**src/rtl/booth_r4_seq_mult.sv**
```systemverilog
// Iterative radix-4 Booth multiplier: one Booth digit retired per clock into a
// wide accumulator, signed/unsigned selected per operation, valid/ready on both sides.
module booth_r4_seq_mult #(
    parameter int unsigned WIDTH = 16
) (
    input  logic               clk,
    input  logic               rst,
    input  logic               in_valid,
    output logic               in_ready,
    input  logic               signed_i,
    input  logic [WIDTH-1:0]   a_i,
    input  logic [WIDTH-1:0]   b_i,
    output logic               out_valid,
    input  logic               out_ready,
    output logic [2*WIDTH-1:0] product_o,
    output logic               busy_o
);

    localparam int unsigned AW     = 2*WIDTH + 4;
    localparam int unsigned BW     = WIDTH + 3;
    localparam int unsigned ND_MAX = WIDTH/2 + 1;
    localparam int unsigned CW     = $clog2(ND_MAX + 1);

    typedef enum logic [1:0] {
        IDLE = 2'd0,
        RUN  = 2'd1,
        DONE = 2'd2
    } state_t;

    state_t        state, state_nx;
    logic [AW-1:0] acc, acc_nx, a_sh, a_ext_c, pp;
    logic [BW-1:0] b_sh, b_ext_c;
    logic [CW-1:0] cnt, last_idx;
    logic          neg, accept, last_digit;

    // Next state, operand extension and the Booth partial product for the current digit
    always_comb begin
        state_nx   = state;
        pp         = '0;
        neg        = 1'b0;
        accept     = (state == IDLE) && in_valid && in_ready;
        last_digit = (cnt == last_idx);
        a_ext_c    = {{(AW-WIDTH){signed_i & a_i[WIDTH-1]}}, a_i};
        b_ext_c    = {{2{signed_i & b_i[WIDTH-1]}}, b_i, 1'b0};

        case (b_sh[2:0])
            3'b001, 3'b010: pp = a_sh;
            3'b011:         pp = a_sh << 1;
            3'b100: begin
                pp  = ~(a_sh << 1);
                neg = 1'b1;
            end
            3'b101, 3'b110: begin
                pp  = ~a_sh;
                neg = 1'b1;
            end
            default:        pp = '0;
        endcase

        // negation completes through the carry-in of the same add
        acc_nx = acc + pp + AW'(neg);

        case (state)
            IDLE:    if (accept)     state_nx = RUN;
            RUN:     if (last_digit) state_nx = DONE;
            DONE:    if (out_ready)  state_nx = IDLE;
            default:                 state_nx = IDLE;
        endcase
    end

    // State, datapath and registered handshake outputs
    always_ff @(posedge clk or posedge rst) begin
        if (rst) begin
            state     <= IDLE;
            acc       <= '0;
            a_sh      <= '0;
            b_sh      <= '0;
            cnt       <= '0;
            last_idx  <= '0;
            product_o <= '0;
            out_valid <= 1'b0;
            in_ready  <= 1'b0;
            busy_o    <= 1'b0;
        end else begin
            state    <= state_nx;
            in_ready <= (state_nx == IDLE);
            busy_o   <= (state_nx != IDLE);

            case (state)
                IDLE: begin
                    if (accept) begin
                        a_sh     <= a_ext_c;
                        b_sh     <= b_ext_c;
                        acc      <= '0;
                        cnt      <= '0;
                        // unsigned needs one extra digit to absorb the multiplier MSB
                        last_idx <= signed_i ? CW'(WIDTH/2 - 1) : CW'(WIDTH/2);
                    end
                end
                RUN: begin
                    acc  <= acc_nx;
                    a_sh <= a_sh << 2;
                    b_sh <= b_sh >> 2;
                    cnt  <= cnt + CW'(1);
                    if (last_digit) begin
                        product_o <= acc_nx[2*WIDTH-1:0];
                        out_valid <= 1'b1;
                    end
                end
                DONE: begin
                    if (out_ready) out_valid <= 1'b0;
                end
                default: ;
            endcase
        end
    end

endmodule

```
**config.mk**
```make
export PLATFORM = ihp-sg13g2
export DESIGN_NAME = booth_r4_seq_mult
export DESIGN_NICKNAME = d
export VERILOG_FILES = /design/src/rtl/booth_r4_seq_mult.sv
export SDC_FILE = /design/constraint.sdc
export NUM_CORES = 1
export LEC_CHECK = 0
export ABC_CLOCK_PERIOD_IN_PS = 2660
export BUFFER_PORTS_ARGS = -buffer_cell sg13g2_buf_2
export CAP_MARGIN = 20
export CELL_PAD_IN_SITES_DETAIL_PLACEMENT = 0
export CELL_PAD_IN_SITES_GLOBAL_PLACEMENT = 1
export CORE_UTILIZATION = 43
export DETAILED_ROUTE_END_ITERATION = 10
export GPL_ROUTABILITY_DRIVEN = 0
export GPL_TIMING_DRIVEN = 0
export PLACE_DENSITY_LB_ADDON = 0.2
export SLEW_MARGIN = 15
export SYNTH_ARGS = -nofsm -noshare
export SYNTH_HDL_FRONTEND = slang
export SYNTH_SLANG_ARGS = --single-unit
```
**constraint.sdc**
```tcl
create_clock -name clk -period 2.66 [get_ports clk]
set_input_delay 0.266 -clock clk [delete_from_list [all_inputs] [get_ports clk]]
set_output_delay 0.266 -clock clk [all_outputs]
set_load 0.05 [all_outputs]
```
==> flow_summary.ini, run 1 <==
[clock_network]
clk_path_buf_depth = 3
clock_latency_ns = 0.38
clkSlewWorstSetupHoldPaths_ns = 0.02
cts_buffers = 49
cts_sinks = 125
cts_tree = built
cts.htree.levels = 5
cts-root-buf = buf_8

[detailed_routing]
drt_drc_violations_left = 0
routedWlPerCell_um = 28.6
wl_metal2_um = 18200
firstDrtPassIters = 4
wl_metal3_um = 17300
via_per_inst = 6.17
drtAntennaViolNets = 0
drt_wl_total_um = 36700
dr.first_iter.drc_count = 416
via_count = 7925
metal4WireLength_um = 1170

[synthesis]
syn-cell-area_mm2 = 0.0146
yosys_warnings = 1
synth-compound-area-share_pct = 18.3
syn_nets = 1030
synth-seq-cells = 125
synthSimpleGateAreaFrac_pct = 23.3
yosys.cell_types.count = 39
avgSynthCellArea_um2 = 14.7
ys.flop_type = dfrbpq_1
muxShareOfSynthArea_pct = 0.623
syn_inst = 993
synth-xor-area-share_pct = 8.38
seq_area_frac_synth_pct = 42.1
synth_comb_area_leader = simple AND/OR/NAND/NOR gates

[worst_hold_path]
whs_path_depth = 3
worstHoldPathType = primary input to register
holdCritStartpoint = a_i[0]
min_to = a_sh[0]$_DFFE_PP0P_

[critical_path]
max_stage_delay_ns = 0.21
cp.required_ns = 2.91
cpMostUsedCell = buf_16
r2r_start = b_sh[2]$_DFFE_PP0P_
ff2ff_setup_slack_ns = -0.35
start_kind = register
r2r-end = acc[29]$_DFFE_PP0P_
worst-setup-path-type = register to register
worstSetupEndpointType = register
r2r_cells = 26
worstPathArrival_ns = 3.26
critPathMaxFanout = 5
slowest_stage = a221oi_1

[placed_design]
detailed_place_hpwl_um = 26900
dp_worst_setup_slack_ns = -1.11
place.port_buffers = 71
dpl_cell_area_mm2 = 0.0157

[timing]
max_freq_mhz = 333
finalHoldViolations = 0
drv_fanout = 1
slew_headroom_pct = 84.9
final.setup.worst_slack_ns = -0.347
setup_viol = 22
fin_skew_ns = 0.0127
period_minus_slack_ns = 3.01
period_share_pct = 113
rsz0062_at_grt = true
worstMarginPinSlew_ns = 0.379
slew_viol_final = 0

[floorplan]
coreArea_mm2 = 0.0333
die_h_um = 219
rows = 48
start_util_pct = 43.8
die_area_mm2 = 0.0480
pin_count = 72
die_x_um = 219
tapCellCount = 0

[grt]
gr-total-overflow = 0
grt_max_degree = 17
grt_pass1_vias = 7999
track_usage_pct = 10.2
grt_pass1_wl_um = 55500
antenna_found_initial = 0

[pwr]
max-vdd-ir-drop_mv = 12.7
pwr_density_cell_mw_per_mm2 = 705
power.leakage_uw = 1.04

[flow_run]
cap_viol_max_count = 0

[cells_and_area]
num_antenna_cells = 0
area_delta_synth_final_pct = 27.6
drive_gt1_share_pct = 17.2
final_common_cell = buf_1
layout_common_cells = 200 x buf_1, 139 x o21ai_1, 123 x nand2_1, 122 x dfrbpq_1, 92 x buf_2
final_cell_area_mm2 = 0.0186
fin_nets = 1320

[run_status]
status = complete, but fails checks
violations = max-fanout violations, negative setup slack
## how the worst max path moves through the flow
stage	to	slack, ns	cells past startpoint	startpoint
final	acc[29]$_DFFE_PP0P_	-0.35	26	b_sh[2]$_DFFE_PP0P_
after floorplan	a_sh[0]$_DFFE_PP0P_	0.05	1	rst
after CTS	acc[31]$_DFFE_PP0P_	-0.26	23	b_sh[2]$_DFFE_PP0P_
after global routing	acc[29]$_DFFE_PP0P_	-0.54	26	b_sh[2]$_DFFE_PP0P_
after global placement	product_o[7]$_DFFE_PP0P_	-1.05	2	rst
after detailed placement	product_o[30]$_DFFE_PP0P_	-1.11	24	b_sh[2]$_DFFE_PP0P_
## cell families (layout without fill, tap and decap cells)
kind of cell,count (synthesis),after routing
compound gates,268,268
xor+xnor,84,84
mux,5,5
flops,125,125
simple gates,394,394
buf+inv,117,408
## power by group
| group | internal, µW | total [µW] | switching, µW |
|---|---|---|---|
| Clock | 1780 | 2540 | 752 |
| Combinational | 2790 | 6550 | 3760 |
| Sequential | 3680 | 4010 | 331 |
| Total | 8250 | 13100 | 4850 |
## what timing repair did
action	in CTS	in global routing
hold buffers	0	0
gates resized for setup	81	27
setup buffers	95	23
cloned	0	0
setup endpoints to repair	37	31
pin swaps	49	46
## per-layer routing
layer,global-route usage (%),vias to the layer above,part of all wire (%)
Metal1,-,4064,-
Metal2,23.5,3694,50
Metal3,17.6,167,47
Metal4,0.138,0,3.2
Metal5,0,-,0
## worst max-delay path, delay by kind of cell (launching register included)
kind	cells	cell delay, ns
buf+inv	12	1.13
compound gates	8	0.94
simple gates	4	0.35
xor+xnor	2	0.29
flops	1	0.19
## state kept, by name, summed over array words and instances (netlist names), 2 cells and up
name,cells
product_o,32
state,2
a_sh,32
last_idx,2
acc,32
b_sh,18
cnt,4
## synthesized netlist by cell type (all sizes together) (8+ instances only)
library cell / n / share of area [%]
dfrbpq: 125 / 42
nor2b: 31 / 1.9
nand3: 64 / 4.0
nor3: 24 / 1.5
and2: 33 / 2.1
a21o: 27 / 2.4
nand2: 134 / 6.7
a221oi: 15 / 1.5
xor2: 40 / 4.0
nand3b: 8 / 0.70
buf: 84 / 6.0
a22oi: 23 / 1.7
or2: 12 / 0.75
xnor2: 44 / 4.4
o21ai: 139 / 8.7
nor2: 44 / 2.2
a21oi: 64 / 4.1
nand2b: 21 / 1.3
inv: 33 / 1.2
## cell type report
cell class | instances | area (µm²)
fillers | 1908 | 14700
repair buffers | 243 | 2350
plain buffers | 80 | 858
clock buffers | 49 | 1500
inverters | 33 | 181
multi-input cells | 751 | 7540
flip-flops and latches | 125 | 6130
clock inverters | 3 | 16.3
## per-stage QoR
step           util [%]  total power [µW]  TNS [ns]  hold slack, ns  instances
6_report           55.8             13100     -3.19          0.0755       1284
3_3_place_gp       45.7              9390   -125.29           0.267       1064
4_1_cts            55.5             12900     -1.83          0.0513       1278
2_1_floorplan         -              8100         0           0.262        993
5_1_grt            55.8             13900     -7.32          0.0544       1284
3_5_place_dp       47.3              9640    -21.26           0.271       1138
Note: power is estimated with default switching activity, not from simulation.
==> inputs of run 2 (changes only) <==
--- a/config.mk
+++ b/config.mk
@@ -11,9 +11,9 @@
 export CELL_PAD_IN_SITES_DETAIL_PLACEMENT = 0
 export CELL_PAD_IN_SITES_GLOBAL_PLACEMENT = 1
 export CORE_UTILIZATION = 43
+export CTS_CLUSTER_SIZE = 6
 export DETAILED_ROUTE_END_ITERATION = 10
 export GPL_ROUTABILITY_DRIVEN = 0
-export GPL_TIMING_DRIVEN = 0
 export PLACE_DENSITY_LB_ADDON = 0.2
 export SLEW_MARGIN = 15
 export SYNTH_ARGS = -nofsm -noshare
==> flow_summary.ini, run 2 (same netlist as run 1, synthesis figures left out) <==
[run_status]
status = complete, but fails checks
violations = max-fanout violations, negative setup slack

[timing]
final.setup.worst_slack_ns = -0.104
finalHoldViolations = 0
slew_headroom_pct = 80.4
holdWs_ns = 0.0701
setup_viol = 10
period_minus_slack_ns = 2.76
worstMarginPinSlew_ns = 0.491
drv_fanout = 1
rsz0062_at_grt = true
fin_skew_ns = 0.00399
slew_viol_final = 0
period_share_pct = 104
max_freq_mhz = 362

[critical_path]
slowest_stage = a221oi_1
start_kind = register
cp.required_ns = 2.91
ff2ff_setup_slack_ns = -0.10
worstPathArrival_ns = 3.02
critPathMaxFanout = 6
path_cells = buf_8, buf_8, xor2_1, a221oi_1, buf_2, xor2_1, buf_1, a221oi_1, or2_1, a221oi_1, buf_2, or3_1, buf_2, nand2_2, nand3_1, buf_1, a21oi_1, o21ai_1, xor2_1, buf_1, nor3_1, a21o_1
max_stage_delay_ns = 0.23
worstSetupEndpointType = register
worst-setup-path-type = register to register

[detailed_routing]
dr.first_iter.drc_count = 359
wl_metal3_um = 13800
drtAntennaViolNets = 0
drt_wl_total_um = 29800
via_per_inst = 5.91
via_count = 7451
routedWlPerCell_um = 23.7
drt_drc_violations_left = 0
wl_metal2_um = 15500
firstDrtPassIters = 4
metal4WireLength_um = 499

[floorplan]
die_h_um = 219
rows = 48
coreArea_mm2 = 0.0333
tapCellCount = 0
die_x_um = 219
pin_count = 72
start_util_pct = 43.8
die_area_mm2 = 0.0480

[grt]
grt_max_degree = 17
antenna_found_initial = 0
grt_pass1_wl_um = 47900
gr-total-overflow = 0
track_usage_pct = 8.38
grt_pass1_vias = 7770

[placed_design]
place.port_buffers = 71
dp_worst_setup_slack_ns = -0.132
dp_cells = 1160
detailed_place_hpwl_um = 22500

[pwr]
pwr_density_cell_mw_per_mm2 = 692
power.leakage_uw = 1.08
max-vdd-ir-drop_mv = 9.54
power_uw = 12300

[cells_and_area]
fin_nets = 1296
area_delta_synth_final_pct = 22.0
reg.largest.list = a_sh: 32 flops, acc: 32 flops, product_o: 32 flops
final_common_cell = buf_1
drive_gt1_share_pct = 14.8
num_antenna_cells = 0
layout.cells.non_filler = 1260
layout_common_cells = 200 x buf_1, 139 x o21ai_1, 124 x nand2_1, 122 x dfrbpq_1, 91 x buf_2
finish.utilization_pct = 53.4

[flow_run]
cap_viol_max_count = 0

[clock_network]
clock_latency_ns = 0.37
cts_sinks = 125
cts_tree = built
clkSlewWorstSetupHoldPaths_ns = 0.02
cts-root-buf = buf_8
cts_buffers = 49
cts.htree.levels = 5
clk_path_buf_depth = 3

[worst_hold_path]
worstHoldPathType = primary input to register
-- run 2: cell count changes in the layout (fill, tap and decap cells not counted), sizes merged --
cell,delta
buf,-24
-- run 2: final timing paths --
| check | to | cells after the start | startpoint |
|---|---|---|---|
| hold / removal | state[1]$_DFF_PP0_ | 2 | out_ready |
| setup / recovery | acc[29]$_DFFE_PP0P_ | 22 | b_sh[2]$_DFFE_PP0P_ |
| hold reg to reg | product_o[6]$_DFFE_PP0P_ | 2 | product_o[6]$_DFFE_PP0P_ |
| min in group asynchronous | acc[30]$_DFFE_PP0P_ | 3 | rst |
| setup reg to reg | acc[29]$_DFFE_PP0P_ | 22 | b_sh[2]$_DFFE_PP0P_ |
| max in group asynchronous | product_o[22]$_DFFE_PP0P_ | 5 | rst |
-- run 2: stage by stage --
step	TNS, ns	instance area (µm²)
2_1_floorplan	0	14600
5_1_grt	-4.17	17800
4_1_cts	-0.0598	17500
6_report	-0.787	17800
3_5_place_dp	-0.829	15700
3_3_place_gp	-0.864	15700
-- run 2: final cells by class --
class,instances,area [µm²]
Clock buffer,49,1500
Sequential cell,125,6130
Clock inverter,3,16.3
Timing Repair Buffer,299,2440
Multi-Input combinational cell,751,7490
Fill cell,1933,15500
Inverter,33,180
-- run 2: repair_timing --
item / CTS / global route
hold buffers: 0 / 0
pin swaps: 23 / 32
gates resized for setup: 9 / 30
setup endpoints to repair: 10 / 28
setup buffers: 38 / 23
-- run 2: critical path: cells and delay by family, from the launching register on --
family	cells	cell delay (ns)
flops	1	0.21
xor+xnor	3	0.41
buf+inv	8	0.83
simple gates	5	0.44
compound gates	6	0.76
-- run 2: power breakdown --
part	internal, µW	total [µW]	switching [µW]
clock network	1780	2500	713
registers	3680	4120	439
logic	2400	5670	3270
total	7860	12300	4420
-- run 2: layer usage --
layer,share of wire (%),global-route usage (%),up-vias
Metal1,-,-,4006
Metal2,52,19.7,3358
Metal3,46,14.2,87
Metal4,1.7,0.165,0
Metal5,0,0,-
==> inputs of run 3 (changes only) <==
--- a/config.mk
+++ b/config.mk
@@ -11,11 +11,12 @@
 export CELL_PAD_IN_SITES_DETAIL_PLACEMENT = 0
 export CELL_PAD_IN_SITES_GLOBAL_PLACEMENT = 1
 export CORE_UTILIZATION = 43
-export CTS_CLUSTER_SIZE = 6
+export CTS_CLUSTER_SIZE = 5
 export DETAILED_ROUTE_END_ITERATION = 10
-export GPL_ROUTABILITY_DRIVEN = 0
+export GPL_ROUTABILITY_DRIVEN = 1
 export PLACE_DENSITY_LB_ADDON = 0.2
 export SLEW_MARGIN = 15
 export SYNTH_ARGS = -nofsm -noshare
 export SYNTH_HDL_FRONTEND = slang
 export SYNTH_SLANG_ARGS = --single-unit
+export TNS_END_PERCENT = 50
==> flow_summary.ini, run 3 (same netlist as run 1, synthesis figures left out) <==
[critical_path]
critical_path.endpoint = product_o[31]$_DFFE_PP0P_
start_kind = register
critPathMaxFanout = 6
r2r_cells = 21
cp.required_ns = 2.91
worst-setup-path-type = register to register
critPathLaunch = b_sh[2]$_DFFE_PP0P_
worstPathArrival_ns = 3.05
r2r_start = b_sh[2]$_DFFE_PP0P_
worstSetupEndpointType = register
r2r-end = product_o[31]$_DFFE_PP0P_
ff2ff_setup_slack_ns = -0.15

[floorplan]
tapCellCount = 0
pin_count = 72
start_util_pct = 43.8
coreArea_mm2 = 0.0333
die_area_mm2 = 0.0480
die_h_um = 219
die_x_um = 219
rows = 48

[timing]
max_freq_mhz = 356
period_share_pct = 105
worstMarginPinSlew_ns = 0.468
finalHoldViolations = 0
slew_viol_final = 0
holdWs_ns = 0.0688
fin_skew_ns = 0.00355
final.setup.worst_slack_ns = -0.146
rsz0062_at_grt = true
slew_headroom_pct = 81.3
period_minus_slack_ns = 2.81
setup_viol = 10
drv_fanout = 1

[grt]
gr-total-overflow = 0
grt_pass1_wl_um = 47800
track_usage_pct = 8.38
antenna_found_initial = 0
grt_max_degree = 17
grt_pass1_vias = 7768

[detailed_routing]
drt_drc_violations_left = 0
firstDrtPassIters = 7
drt_wl_total_um = 29900
routedWlPerCell_um = 23.6
via_per_inst = 5.92
drtAntennaViolNets = 0
via_count = 7492
dr.first_iter.drc_count = 341

[pwr]
power.leakage_uw = 1.08
pwr_density_cell_mw_per_mm2 = 692
power_uw = 12300
max-vdd-ir-drop_mv = 9.53

[clock_network]
cts-root-buf = buf_8
cts_tree = built
cts_buffers = 49
clkSlewWorstSetupHoldPaths_ns = 0.02
cts.htree.levels = 5
clock_latency_ns = 0.37
cts_sinks = 125
clk_path_buf_depth = 3
holdBufCountCts = 0

[run_status]
status = complete, but fails checks
violations = max-fanout violations, negative setup slack

[cells_and_area]
reg.largest.list = a_sh: 32 flops, acc: 32 flops, product_o: 32 flops
fin_nets = 1301
final_common_cell = buf_1
drive_gt1_share_pct = 14.2
area_delta_synth_final_pct = 22.0
num_antenna_cells = 0
layout_common_cells = 205 x buf_1, 139 x o21ai_1, 128 x nand2_1, 122 x dfrbpq_1, 91 x buf_2

[placed_design]
place.port_buffers = 71
detailed_place_hpwl_um = 22500
dp_worst_setup_slack_ns = -0.132
place.gp.congestion = 0.520

[worst_hold_path]
whs_path_depth = 2
worstHoldPathType = primary input to register

[flow_run]
cap_viol_max_count = 0
run 3: changes by cell type in the layout (fill, tap and decap cells not counted):
cell,delta
buf_1,+5
nand2_1,+4
nand2_2,-4
a21oi_1,+2
a21oi_2,-2
nor2_1,+2
nor2_2,-2
run 3: area by class of cell:
type / count / area [µm²]
Sequential cell: 125 / 6130
Clock buffer: 49 / 1500
Timing Repair Buffer: 304 / 2470
Inverter: 33 / 180
Multi-Input combinational cell: 751 / 7460
Fill cell: 1934 / 15500
Clock inverter: 3 / 16.3
run 3: report_power, final:
| group | switching, µW | internal (µW) |
|---|---|---|
| clock | 716 | 1780 |
| sequential | 438 | 3680 |
| combinational | 3260 | 2410 |
run 3: timing repair:
action	in CTS	in global routing
pin swaps	17	25
gates resized for setup	6	26
setup buffers	37	28
endpoints found under the setup margin	10	28
run 3: critical path, stage by stage (launching register included):
cell and delay, ns:
dfrbpq_2 0.20, buf_8 0.09, buf_8 0.07, xor2_1 0.11, a221oi_1 0.23, buf_2 0.15, xor2_1 0.13, buf_1 0.10
a221oi_1 0.05, or2_1 0.15, a221oi_1 0.18, buf_2 0.13, or3_1 0.11, a22oi_1 0.09, buf_2 0.11, a21oi_2 0.10
nand2_2 0.10, buf_1 0.09, a21o_1 0.11, a221oi_1 0.16, xnor2_1 0.15, o21ai_1 0.09
run 3: per-stage QoR:
stage | setup TNS, ns | area (µm²) | std cells | util, %
2_1_floorplan | 0 | 14600 | 993 | -
3_3_place_gp | -0.864 | 15700 | 1160 | 47.2
3_5_place_dp | -0.829 | 15700 | 1160 | 47.2
4_1_cts | -0.0642 | 17500 | 1249 | 52.7
5_1_grt | -4.38 | 17800 | 1265 | 53.4
6_report | -0.963 | 17800 | 1265 | 53.4
run 3: worst min-delay path by stage:
| stage | slack (ns) | to | start |
|---|---|---|---|
| floorplan | 0.26 | b_sh[10]$_DFFE_PP0P_ | b_sh[12]$_DFFE_PP0P_ |
| global placement | 0.27 | b_sh[10]$_DFFE_PP0P_ | b_sh[12]$_DFFE_PP0P_ |
| detailed placement | 0.27 | b_sh[8]$_DFFE_PP0P_ | b_sh[10]$_DFFE_PP0P_ |
| CTS | 0.04 | state[1]$_DFF_PP0_ | out_ready |
| global route | 0.03 | state[1]$_DFF_PP0_ | out_ready |
| finish | 0.07 | state[1]$_DFF_PP0_ | out_ready |
run 3: per-layer routing:
metal	global-route usage, %	vias to the layer above	routed length (µm)	part of all wire (%)
Metal1	-	4022	-	-
Metal2	19.7	3361	15400	52
Metal3	14.2	107	13800	46
Metal4	0.165	2	630	2.1
Metal5	0	-	8	0.027
